$ cat config.mk
export PLATFORM = asap7
export DESIGN_NAME = inst_fetch_queue
export DESIGN_NICKNAME = d
export VERILOG_FILES = /design/src/rtl/inst_fetch_queue.sv
export SDC_FILE = /design/constraint.sdc
export NUM_CORES = 1
export LEC_CHECK = 0
export ABC_CLOCK_PERIOD_IN_PS = 550
export BUFFER_PORTS_ARGS = -buffer_cell BUFx2_ASAP7_75t_R
export CORE_MARGIN = 0.75
export CORE_UTILIZATION = 40
export CORNER = BC
export DETAILED_ROUTE_END_ITERATION = 10
export GPL_TIMING_DRIVEN = 0
export PLACE_DENSITY = 0.67
export SLEW_MARGIN = 20
export SYNTH_ARGS = -nofsm -noshare
export SYNTH_HDL_FRONTEND = slang
export SYNTH_SLANG_ARGS = --single-unit
$ cat constraint.sdc
# times in ps, capacitances in fF
create_clock -name clk_i -period 550 [get_ports clk_i]
set_input_delay 27.5 -clock clk_i [delete_from_list [all_inputs] [get_ports clk_i]]
set_output_delay 27.5 -clock clk_i [all_outputs]
set_load 2 [all_outputs]
$ cat src/rtl/inst_fetch_queue.sv
// Fetch-to-decode instruction queue: DEPTH {pc, inst} entries with show-ahead head.
// Define IFQ_BYPASS_EN to let a beat pass straight through an empty queue in zero cycles.
module inst_fetch_queue #(
    parameter int XLEN  = 32,
    parameter int DEPTH = 4,
    localparam int ADDR_W = $clog2(DEPTH)
) (
    input  logic              clk_i,
    input  logic              rst_i,
    input  logic              stall_i,
    input  logic              flush_i,
    input  logic              in_valid_i,
    output logic              in_ready_o,
    input  logic [XLEN-1:0]   pc_i,
    input  logic [XLEN-1:0]   inst_i,
    output logic              out_valid_o,
    input  logic              out_ready_i,
    output logic [XLEN-1:0]   pc_o,
    output logic [XLEN-1:0]   inst_o,
    output logic [ADDR_W:0]   level_o
);

    localparam logic [ADDR_W:0] FULL_LVL = (ADDR_W + 1)'(DEPTH);
    localparam logic [ADDR_W:0] EMPTY_LVL = (ADDR_W + 1)'(0);

    logic [2*XLEN-1:0] mem_r [DEPTH];
    logic [ADDR_W-1:0] rd_ptr_r;
    logic [ADDR_W-1:0] wr_ptr_r;
    logic [ADDR_W:0]   count_r;
    logic              has_data_s;
    logic              bypass_s;
    logic              push_s;
    logic              pop_s;
    logic [2*XLEN-1:0] head_s;

    assign has_data_s = (count_r != EMPTY_LVL);
    assign head_s     = mem_r[rd_ptr_r];
    // Ready depends only on registered occupancy, so a full queue refuses even while popping.
    assign in_ready_o = (count_r != FULL_LVL);
    assign level_o    = count_r;

`ifdef IFQ_BYPASS_EN
    assign bypass_s = ~has_data_s & in_valid_i & out_ready_i & ~stall_i & ~flush_i;
`else
    assign bypass_s = 1'b0;
`endif

    assign push_s = in_valid_i & in_ready_o & ~flush_i & ~bypass_s;
    assign pop_s  = has_data_s & out_ready_i & ~stall_i & ~flush_i;

    // Head presentation toward decode; zeroed when nothing is available.
    always_comb begin
        out_valid_o = 1'b0;
        pc_o        = {XLEN{1'b0}};
        inst_o      = {XLEN{1'b0}};
        if (bypass_s) begin
            out_valid_o = 1'b1;
            pc_o        = pc_i;
            inst_o      = inst_i;
        end else if (has_data_s) begin
            out_valid_o = 1'b1;
            pc_o        = head_s[2*XLEN-1:XLEN];
            inst_o      = head_s[XLEN-1:0];
        end else begin
            out_valid_o = 1'b0;
        end
    end

    // Entry storage; intentionally not cleared by reset.
    always_ff @(posedge clk_i) begin
        if (push_s) begin
            mem_r[wr_ptr_r] <= {pc_i, inst_i};
        end
    end

    // Pointers and occupancy; reset and flush both empty the queue.
    always_ff @(posedge clk_i) begin
        if (rst_i || flush_i) begin
            rd_ptr_r <= {ADDR_W{1'b0}};
            wr_ptr_r <= {ADDR_W{1'b0}};
            count_r  <= EMPTY_LVL;
        end else begin
            if (push_s) begin
                wr_ptr_r <= wr_ptr_r + ADDR_W'(1);
            end
            if (pop_s) begin
                rd_ptr_r <= rd_ptr_r + ADDR_W'(1);
            end
            case ({push_s, pop_s})
                2'b10:   count_r <= count_r + (ADDR_W + 1)'(1);
                2'b01:   count_r <= count_r - (ADDR_W + 1)'(1);
                default: count_r <= count_r;
            endcase
        end
    end

endmodule
* Word-level counts from Yosys, hierarchy flattened
Memory sizes are Yosys's and may differ from the RTL's. A register that Yosys moved wholly into a read port is not among the register bits.
Cells that the tools add are included.
** Cells by class
- Add/subtract/negate cells :: 4
- Eq/ne operators :: 3
- Reductions and logical operators :: 3
- Bitwise logic cells :: 7
- Multiplexer cells :: 8
** Operator list (number)
- $mux W32 :: 2
- $pmux W3 S2 :: 1
- $and A1 B1 Y1 :: 5
- $add A2 B1 Y2 const B :: 2
- $mux W2 :: 2
- $add A3 B1 Y3 const B :: 1
- $mux W1 :: 3
- $ne A3 B3 Y1 const B :: 1
- $reduce_bool A3 Y1 :: 1
- $sub A3 B1 Y3 const B :: 1
- $eq A2 B1 Y1 const B :: 1
- $eq A2 B2 Y1 const B :: 1
- $not A1 Y1 :: 2
- $reduce_bool A2 Y1 :: 1
- $logic_or A1 B1 Y1 :: 1
** Storage, ports and cells
- Output and inout port bits :: 69
- Register bits :: 7
- Word-level logic and storage cells :: 29
- Input bits :: 70
- Bits in writable memories :: 256
- Memories kept :: 1
** Memories
- mem_r :: depth 4, width 64, read ports 1, clocked after memory_dff 1, wr ports 1, RTL line 26 : logic [2*XLEN-1:0] mem_r [DEPTH];

* Depth between registers and ports, before layout
Gate-level depths: netlist of run 1.
- Depth in word-level cells :: 6
- Mapped depth :: 9
- Gate-level depth less buffers :: 6

* Least setup slack after synthesis of run 1
OpenSTA, ideal clock, no wires.
- Path type :: reg2reg
- Start point :: register count_r[0] (netlist: level_o[0])
- End point :: memory mem_r[0][0] in the netlist's numbering
- Library setup time :: 15.0 ps
- Buffers on the path :: 3
- Arrival :: 175.1 ps
- Clock period less this slack :: 190.1 ps
- Cell stages (with the launch flop) :: 9
- Slack :: 359.9 ps
- Required time :: 535.0 ps
- Cells stage by stage :: DFFHQNx1 -> NAND2x2 -> OA211x2 -> BUFx6f -> AND3x4 -> BUFx12f -> BUFx12f -> NOR2x1 -> AO21x2
** Between the ends
- Word-level cells in the longest chain between the ends :: 5
** RTL lines
- start, declared :: RTL line 29 : logic [ADDR_W:0] count_r;
- start signal, assigned :: RTL line 90 : 2'b10: count_r <= count_r + (ADDR_W + 1)'(1);
- start signal, assigned :: RTL line 91 : 2'b01: count_r <= count_r - (ADDR_W + 1)'(1);
- start signal, assigned :: RTL line 92 : default: count_r <= count_r;
- $ne A3 B3 Y1 :: RTL line 39 : assign in_ready_o = (count_r != FULL_LVL);
- $and A1 B1 Y1 (2 in a row) :: RTL line 48 : assign push_s = in_valid_i & in_ready_o & ~flush_i & ~bypass_s;
- $mux W1 :: RTL line 71 : if (push_s) begin
- $mux W1 (not written as such) :: RTL line 72 : mem_r[wr_ptr_r] <= {pc_i, inst_i};
- end, declared :: RTL line 26
No other way between the ends.

* Final worst setup path of run 1
- Start point :: register count_r[0] (netlist: level_o[0])
- End point :: output pc_o[5]
** Between the ends
- Word-level cells in the longest chain between the ends :: 2
** RTL lines
- $reduce_bool A3 Y1 :: RTL line 36 : assign has_data_s = (count_r != EMPTY_LVL);
- $mux W32 :: RTL line 60 : end else if (has_data_s) begin
- end, declared :: RTL line 18 : output logic [XLEN-1:0] pc_o,
No other way between the ends.

==> impl_metrics.tcl, run 1 <==
set metrics [dict create \
    timing.setup.tns_ps 0 \
    core-area_sq_um 448.1 \
    globalplace.congestion 0.5495 \
    synthesis.nets 1448 \
    drt_pre_antenna_iters 4 \
    cts.repair_timing.setup_buffer_count 0 \
    clock-skew-final_ps 5.409 \
    finish.net_count 1738 \
    synth.cell_area_sq_um 182.0 \
    number_of_global_route_vias_before_repair 11744 \
    h_tree_lvls 1 \
    die_x_um 22.83 \
    most_frequent_cells_in_the_layout "323 x BUFx2, 265 x DFFHQNx1, 258 x NOR2x1" \
    multi_input_area_sq_um 84.94 \
    ctsRootBufferMaster "BUFx8" \
    largest_net_degree_at_the_start_of_global_routing 24 \
    drt_wl_total_mm 4.011 \
    worst-slew-pin-transition_ps 62.41 \
    tritoncts_clock_tree "done" \
    count_of_antenna_violating_nets_left_after_detailed_routing 0 \
    die_h_um 22.83 \
    numClockSinks 265 \
    seq_area_frac_synth_pct 42.45 \
    slew-limit-headroom_pct 80.50 \
    vias_per_cell 6.832 \
    status "finished, final reports clean" \
    ys_async_sr_fraction_pct 0 \
    cts_made_buffers 16 \
    cp_common_cell "BUFx2" \
    yosys_register_bits 265 \
    drtIter0Drc 254 \
    die_area_sq_um 521.3 \
    wl_m4_um 268 \
    synth_flop_cell "DFFHQNx1" \
    crit_path_cell_trace "AND3x1 > INVx1 > BUFx2 > BUFx2 > OA21x2 > BUFx2" \
    fillerInstances 2282 \
    clk_pin_slew_worst_paths_ps 19 \
    cts.path.max_buffers 3 \
    grt-ovfl-total 0 \
    postSynthAreaPerCell_sq_um 0.1321 \
    final-hold-violation-count 0 \
    initial_core_util_pct 40.63 \
    r2r_start "level_o[0]" \
    layout.cells.most_common "BUFx2" \
    criticalPathCategory "reg2out" \
    hold_path.startpoint "inst_i[12]" \
    rsz_0062_raised_after_global_routing "no" \
    detail_route.drc_violations 0 \
    cp_data_required_time_ps 523 \
    timing.final.max_slew_violations 0 \
    num_io_pins 139 \
    fp-row-count 78 \
    crit_slowest_cell "DFFHQNx1" \
    ff_latch_area_sq_um 77.27 \
    ir_drop_v 0.003688 \
    critPathMaxStageDelay_ps 55 \
    cp_max_fo 10 \
    clk-insertion-delay-late_ps 64 \
    power.static_leakage_nw 144.9 \
    yosysUniqueCellTypes 26 \
    area.growth.synth_to_final_pct 16.84 \
    post_route_cells_drive_above_1_share_pct 49.85 \
    hold_path.class "in2reg" \
    grt_first_pass_wirelength_mm 6.163 \
    avgRoutedWirePerCell_um 2.191 \
    uppermost_routed_layer "M5" \
    antenna_cells 0 \
    crit_arrival_ps 260 \
    dr_total_vias 12510 \
    yosysWarningCount 1 \
    min_period_ps 287.3 \
    setup-violations-final 0 \
    worst_setup_ep_type "output pin" \
    start_kind "flop" \
    power.density_cell_area_nw_per_um2 9026 \
    place.detailed.hpwl_mm 2.691 \
    globalRouteTotalUtil_pct 9.118 \
    max-cap-violations 0 \
    worstSetupStartpoint "level_o[0]" \
    m2_length_mm 1.742 \
    io_buffers 138 \
    share_of_the_cycle_needed_by_the_critical_path_after_routing_pct 52.24 \
    routed-wl-m3_mm 1.916 \
    clock.fmax_ghz 3.480 \
    fin_hold_ws_ps 2.620 \
    synth_cells 1378 \
]
metal layers:
| layer | GRT usage [%] | vias to the layer above |
|---|---|---|
| M3 | 18.60 | 578 |
| M7 | 0 | - |
| M5 | 1.523 | 0 |
| M2 | 22.47 | 6753 |
| M4 | 1.603 | 105 |
| M6 | 0 | 0 |
| M1 | - | 5074 |
final timing paths:
path                            cells past startpoint  slack, ps           end
worst min register to register                      2         50   mem_r[2][5]
worst min-delay path                                4          3  mem_r[0][12]
worst max-delay path                                6        263       pc_o[5]
worst max register to register                      7        336  mem_r[2][40]
timing repair:
| item | in CTS | in global routing |
|---|---|---|
| hold buffers | 132 | 2 |
| gates resized for setup | 0 | 0 |
| setup endpoints to repair | 0 | 0 |
| endpoints found under the hold margin | 265 | 2 |
logic make-up after synthesis:
| kind of cell | after synthesis | synth area share [%] |
|---|---|---|
| buf+inv | 246 | 10.89 |
| flops | 265 | 42.45 |
| simple gates | 407 | 19.90 |
| compound gates | 454 | 26.23 |
| xor+xnor | 6 | 0.5286 |
worst max-delay path: cells and delay by family, from the launching register on:
kind	cells	cell delay (ps)
buf+inv	4	87
flops	1	55
simple gates	1	26
compound gates	1	20
power by group:
group | leakage [nW] | switching [mW] | internal [mW] | total (mW)
Sequential | 37.4 | 0.0861 | 0.896 | 0.982
Combinational | 102 | 0.130 | 0.248 | 0.379
Clock | 5.93 | 0.265 | 0.294 | 0.559
cell usage after synthesis, types with 2 or more instances:
cell | n | area, sq um
AND2x2 | 6 | 0.5249
AND3x4 | 4 | 0.8165
AND4x1 | 2 | 0.2041
AO21x1 | 39 | 3.412
AO21x2 | 218 | 22.25
BUFx12f | 27 | 7.086
BUFx2 | 50 | 3.645
BUFx3 | 23 | 2.012
BUFx6f | 6 | 0.8748
DFFHQNx1 | 265 | 77.27
INVx1 | 139 | 6.080
NAND2x1 | 129 | 11.28
NOR2x1 | 258 | 22.57
OA211x2 | 129 | 15.05
OA21x2 | 65 | 6.634
OR3x1 | 4 | 0.3499
XNOR2x2 | 4 | 0.6415
XOR2x2 | 2 | 0.3208
final cells by class:
type / count / share of cell area, %
Multi-Input combinational cell: 867 / 39.94
Sequential cell: 265 / 36.33
Timing Repair Buffer: 272 / 9.323
Buffer: 107 / 6.458
Inverter: 139 / 2.859
Clock buffer: 23 / 2.722
Tap cell: 156 / 2.139
Clock inverter: 2 / 0.2262
through the flow:
step / instances / setup slack, ps / util, % / power (mW) / area, sq um
final: 1831 / 262.7 / 47.47 / 1.920 / 212.7
after global routing: 1831 / 248.6 / 47.47 / 1.970 / 212.7
after CTS: 1829 / 258.8 / 47.43 / 1.928 / 212.5
after detailed placement: 1672 / 330.2 / 43.89 / 1.362 / 196.6
after global placement: 1672 / 331.0 / 43.89 / 1.359 / 196.6
after floorplan: 1378 / 359.9 / - / 1.312 / 182.0
sequential cells by signal (all words and copies together) (netlist names), named ones only:
name      flops
wr_ptr_r      2
mem_r       256
rd_ptr_r      2
level_o       3
Note: power is estimated with default switching activity, not from simulation.
==> run 2, diff against run 1 <==
- ABC_CLOCK_PERIOD_IN_PS: 550 -> 270
- clock period: 550 -> 270 ps (I/O delays scaled with it)
==> run 2 against run 1 <==
Die area stayed put. Global-route usage is 0.28 points higher. Final area is 5.0% higher. Via count is 5.0% higher. Core utilization is 2.4 points higher. Worst setup slack worse by 250 ps. Largest power group unchanged.
==> impl_metrics.tcl, run 2 (synthesis gave the netlist of run 1 again) <==
set metrics [dict create \
    cts.path.max_buffers 3 \
    detail_route.drc_violations 0 \
    die_h_um 22.83 \
    grt-ovfl-total 0 \
    drt_pre_antenna_iters 4 \
    worst-slew-pin-transition_ps 63.69 \
    cp_data_required_time_ps 257 \
    crit_arrival_ps 249 \
    largest_register_ff_count 256 \
    fin_area_sq_um 223.4 \
    final-hold-violation-count 0 \
    drtIter0Drc 290 \
    max-cap-violations 0 \
    cp_max_fo 10 \
    clk_pin_slew_worst_paths_ps 15 \
    globalplace.congestion 0.5495 \
    worst_setup_ep_type "output pin" \
    antenna_cells 0 \
    area.growth.synth_to_final_pct 22.72 \
    share_of_the_cycle_needed_by_the_critical_path_after_routing_pct 97.06 \
    ir_drop_v 0.006870 \
    ctsRootBufferMaster "BUFx8" \
    number_of_global_route_vias_before_repair 12542 \
    initial_core_util_pct 40.63 \
    status "finished, final reports clean" \
    cts_made_buffers 16 \
    clock.fmax_ghz 3.816 \
    power.density_cell_area_nw_per_um2 17900 \
    registers.top_by_ff_count "mem_r" \
    largest_net_degree_at_the_start_of_global_routing 24 \
    clock-skew-final_ps 5.324 \
    layout.cells.most_common "BUFx2" \
    min_period_ps 262.1 \
    criticalPathCategory "reg2out" \
    numClockSinks 265 \
    fp-row-count 78 \
    post_route_cells_drive_above_1_share_pct 53.83 \
    globalRouteTotalUtil_pct 9.402 \
    slew-limit-headroom_pct 80.10 \
    grt_first_pass_wirelength_mm 6.390 \
    power.static_leakage_nw 153.8 \
    die_x_um 22.83 \
    placement.cell_area_sq_um 196.6 \
    avgRoutedWirePerCell_um 2.106 \
    drt_wl_total_mm 4.151 \
    dr_total_vias 13130 \
    place.detailed.hpwl_mm 2.691 \
    timing.final.max_slew_violations 0 \
    core-area_sq_um 448.1 \
    count_of_antenna_violating_nets_left_after_detailed_routing 0 \
    finish.net_count 1878 \
    vias_per_cell 6.662 \
    io_buffers 138 \
    final_core_util_pct 49.85 \
    setup-violations-final 0 \
    start_kind "flop" \
    num_io_pins 139 \
    tritoncts_clock_tree "done" \
    rsz_0062_raised_after_global_routing "yes" \
    hold_path.class "in2reg" \
    h_tree_lvls 1 \
    most_frequent_cells_in_the_layout "443 x BUFx2, 263 x DFFHQNx1, 258 x NOR2x1" \
    die_area_sq_um 521.3 \
    clk-insertion-delay-late_ps 64 \
]
run 2: cell types whose count changed in the layout (fill, tap and decap cells not counted):
cell      delta
DFFHQNx2     +2
BUFx4f       +6
DFFHQNx1     -2
BUFx3       +14
BUFx2      +120
run 2: final timing paths:
| path | from | endpoint | slack [ps] | cells after the start |
|---|---|---|---|---|
| worst min-delay path | pc_i[5] | mem_r[0][37] | 2 | 5 |
| worst max-delay path | flop | pc_o[26] | 8 | 7 |
| worst max register to register | level_o[0] | mem_r[2][27] | 43 | 10 |
| worst min register to register | mem_r[2][5] | mem_r[2][5] | 50 | 2 |
run 2: layer usage:
metal	global-route usage, %	up-vias	routed length, um
M2	22.79	7053	1760
M6	0	0	0
M7	0	-	0
M3	19.65	624	2014
M4	1.470	99	291
M5	1.538	0	84
M1	-	5354	-
run 2: critical path: stages, from the launching register on:
cell      delay [ps]
DFFHQNx1          37
BUFx2             18
BUFx2             28
BUFx3             29
NAND2x1            8
OA211x2           26
OA21x2            17
BUFx2             15
run 2: per-stage QoR:
step	hold slack [ps]	TNS, ps	worst slack (ps)	instances	total power [mW]
final	1.767	0	7.947	1971	3.999
after global routing	0.06400	-20.15	-2.340	1971	4.101
after CTS	0.05788	-11.39	-1.439	1964	4.006
after detailed placement	33.36	0	61.21	1672	2.774
after global placement	33.08	0	60.96	1672	2.768
after floorplan	17.08	0	79.90	1378	2.672
run 2: power breakdown:
part | switching [mW] | internal [mW] | total (mW)
clock network | 0.544 | 0.598 | 1.14
logic | 0.288 | 0.568 | 0.856
registers | 0.175 | 1.83 | 2.00
run 2: timing repair:
item	4_1_cts	5_1_grt
setup buffers	0	1
endpoints found under the hold margin	265	11
resized for setup	6	21
setup endpoints to repair	49	62
hold buffers	267	6
run 2: area by class of cell:
type | instances | area (sq um)
fillers | 2321 | 224.7
clock inverters | 2 | 0.4811
well taps | 156 | 4.549
flip-flops and latches | 265 | 77.30
plain buffers | 107 | 14.19
repair buffers | 412 | 30.05
multi-input cells | 867 | 84.94
clock buffers | 23 | 5.788
inverters | 139 | 6.080
==> run 3, diff against run 2 <==
- REMOVE_ABC_BUFFERS: default -> 1
- SLEW_MARGIN: 20 -> default
==> run 3 against run 2 <==
Clock power fell by 4%. Sequential power barely moved. Final area fell by 5.2%. Total power fell by 3.1%. Combinational power fell by 9.3%. First-iteration DRC count fell by 40%. The flow now finishes with violations (slew limit, setup timing). Sequential share of layout area rose by 1.9 points. Die area did not move. Final cell count fell by 6.6%. Via count fell by 6.1%. Flip-flop and latch count did not move.
==> impl_metrics.tcl, run 3 (synthesis gave the netlist of run 1 again) <==
set metrics [dict create \
    finish.net_count 1747 \
    final-hold-violation-count 0 \
    worst-slew-pin-transition_ps 418.4 \
    min_period_ps 366.6 \
    clock.fmax_ghz 2.728 \
    clk-insertion-delay-late_ps 64 \
    drt_wl_total_mm 3.578 \
    die_area_sq_um 521.3 \
    timing.setup.tns_ps -5077 \
    ir_drop_v 0.009196 \
    h_tree_lvls 1 \
    globalplace.congestion 0.5036 \
    grt-ovfl-total 0 \
    number_of_global_route_vias_before_repair 11435 \
    antenna_cells 0 \
    max-cap-violations 0 \
    final_critical_path_setup_slack_ps -96.62 \
    share_of_the_cycle_needed_by_the_critical_path_after_routing_pct 135.8 \
    comb_power_share_pct 20.0 \
    initial_core_util_pct 40.63 \
    layout.cells.most_common "BUFx2" \
    worst_setup_ep_type "flop" \
    cp_data_required_time_ps 327 \
    avgRoutedWirePerCell_um 1.944 \
    hold_path.class "in2reg" \
    net-switching-power_mw 0.9467 \
    place_inst 1572 \
    timing.final.max_slew_violations 56 \
    fp-row-count 78 \
    fillerInstances 2162 \
    multi_input_area_sq_um 85.29 \
    tritoncts_clock_tree "done" \
    slew-limit-headroom_pct -30.76 \
    largest_register_ff_count 256 \
    crit_arrival_ps 424 \
    rsz_0062_raised_after_global_routing "yes" \
    fin_hold_ws_ps 2.360 \
    cts_made_buffers 15 \
    core-area_sq_um 448.1 \
    largest_net_degree_at_the_start_of_global_routing 130 \
    overall_power_consumption_mw 3.873 \
    clock-skew-final_ps 6.845 \
    numClockSinks 265 \
    grt_first_pass_wirelength_mm 5.535 \
    start_kind "flop" \
    die_h_um 22.83 \
    drtIter0Drc 175 \
    final_standard_cell_count_with_taps_included_and_fillers_excluded 1841 \
    registers.top_by_ff_count "mem_r" \
    drt_pre_antenna_iters 4 \
    detail_route.drc_violations 0 \
    dr_total_vias 12327 \
    cts.path.max_buffers 3 \
    cp_max_fo 128 \
    clock_power_share_pct 28.2 \
    power_frac_seq_pct 51.7 \
    ff_latch_area_sq_um 77.38 \
    setup-violations-final 185 \
    num_io_pins 139 \
    power_report.internal_total_mw 2.926 \
    ctsRootBufferMaster "BUFx8" \
    status "finished with violations" \
    post_route_cells_drive_above_1_share_pct 50.86 \
    power.static_leakage_nw 145.2 \
    count_of_antenna_violating_nets_left_after_detailed_routing 0 \
    most_frequent_cells_in_the_layout "355 x BUFx2, 260 x DFFHQNx1, 258 x NOR2x1" \
    die_x_um 22.83 \
    area.growth.synth_to_final_pct 16.32 \
    failed_checks "slew limit, setup timing" \
    power.density_cell_area_nw_per_um2 18290 \
    globalRouteTotalUtil_pct 7.885 \
    io_buffers 138 \
    clk_pin_slew_worst_paths_ps 14 \
    place.detailed.hpwl_mm 1.747 \
    criticalPathCategory "reg2reg" \
    p_sw_share_pct 24.45 \
    vias_per_cell 6.696 \
]
==> run 3: cell types whose count changed in the layout (fill, tap and decap cells not counted), sizes merged <==
cell / delta
BUF: -130
CKINVDC: -1
AND3: +1
==> run 3: power by group through the flow <==
stage | sequential (mW) | clock, mW | combinational [mW]
after floorplan | 2.04 | 0 | 0.620
after global placement | 2.05 | 0 | 0.709
after detailed placement | 2.05 | 0 | 0.702
after CTS | 2.00 | 1.11 | 0.775
after global routing | 2.02 | 1.15 | 0.816
final | 2.00 | 1.09 | 0.776
==> run 3: worst max-delay path: stages (launching register included) <==
cell,delay [ps]
DFFHQNx2,54
NAND2x2,14
OA211x2,38
AND3x4,80
NOR2x1,28
AO21x2,25
==> run 3: cell type report <==
| cell class | instances | area share [%] |
|---|---|---|
| flip-flops and latches | 265 | 36.54 |
| clock inverters | 1 | 0.03443 |
| multi-input cells | 868 | 40.28 |
| inverters | 139 | 2.954 |
| repair buffers | 388 | 15.31 |
| well taps | 156 | 2.148 |
| clock buffers | 24 | 2.727 |
==> run 3: path summary, 6_finish.rpt <==
path / to / slack, ps / depth (start not counted) / start
hold / removal: mem_r[2][44] / 2 / 5 / pc_i[12]
setup reg to reg: mem_r[2][62] / -97 / 5 / level_o[0]
hold reg to reg: mem_r[3][6] / 47 / 2 / mem_r[3][6]
setup / recovery: mem_r[2][62] / -97 / 5 / level_o[0]
==> run 3: through the flow <==
stage               cell area [sq um]  setup WS [ps]  util, %
floorplan                       168.3         -443.3        -
global placement                182.9         -622.5    40.82
detailed placement              185.2         -31.79    41.34
CTS                             210.6         -21.57    46.99
global route                    211.7         -41.13    47.25
finish                          211.7         -96.62    47.25
==> run 3: repair_timing <==
action | in CTS | in global routing
cloned | 10 | 5
hold buffers | 217 | 0
endpoints found under the setup margin | 307 | 282
endpoints found under the hold margin | 265 | 0
pin swaps | 4 | 17
resized for setup | 25 | 13
setup buffers | 11 | 1
==> run 3: per-layer routing <==
| metal | up-vias | routed length [um] | global-route usage [%] |
|---|---|---|---|
| M3 | 524 | 1684 | 16.38 |
| M2 | 6619 | 1545 | 19.05 |
| M1 | 5095 | - | - |
| M7 | - | 0 | 0 |
| M5 | 0 | 101 | 1.470 |
| M6 | 0 | 0 | 0 |
| M4 | 89 | 246 | 1.294 |
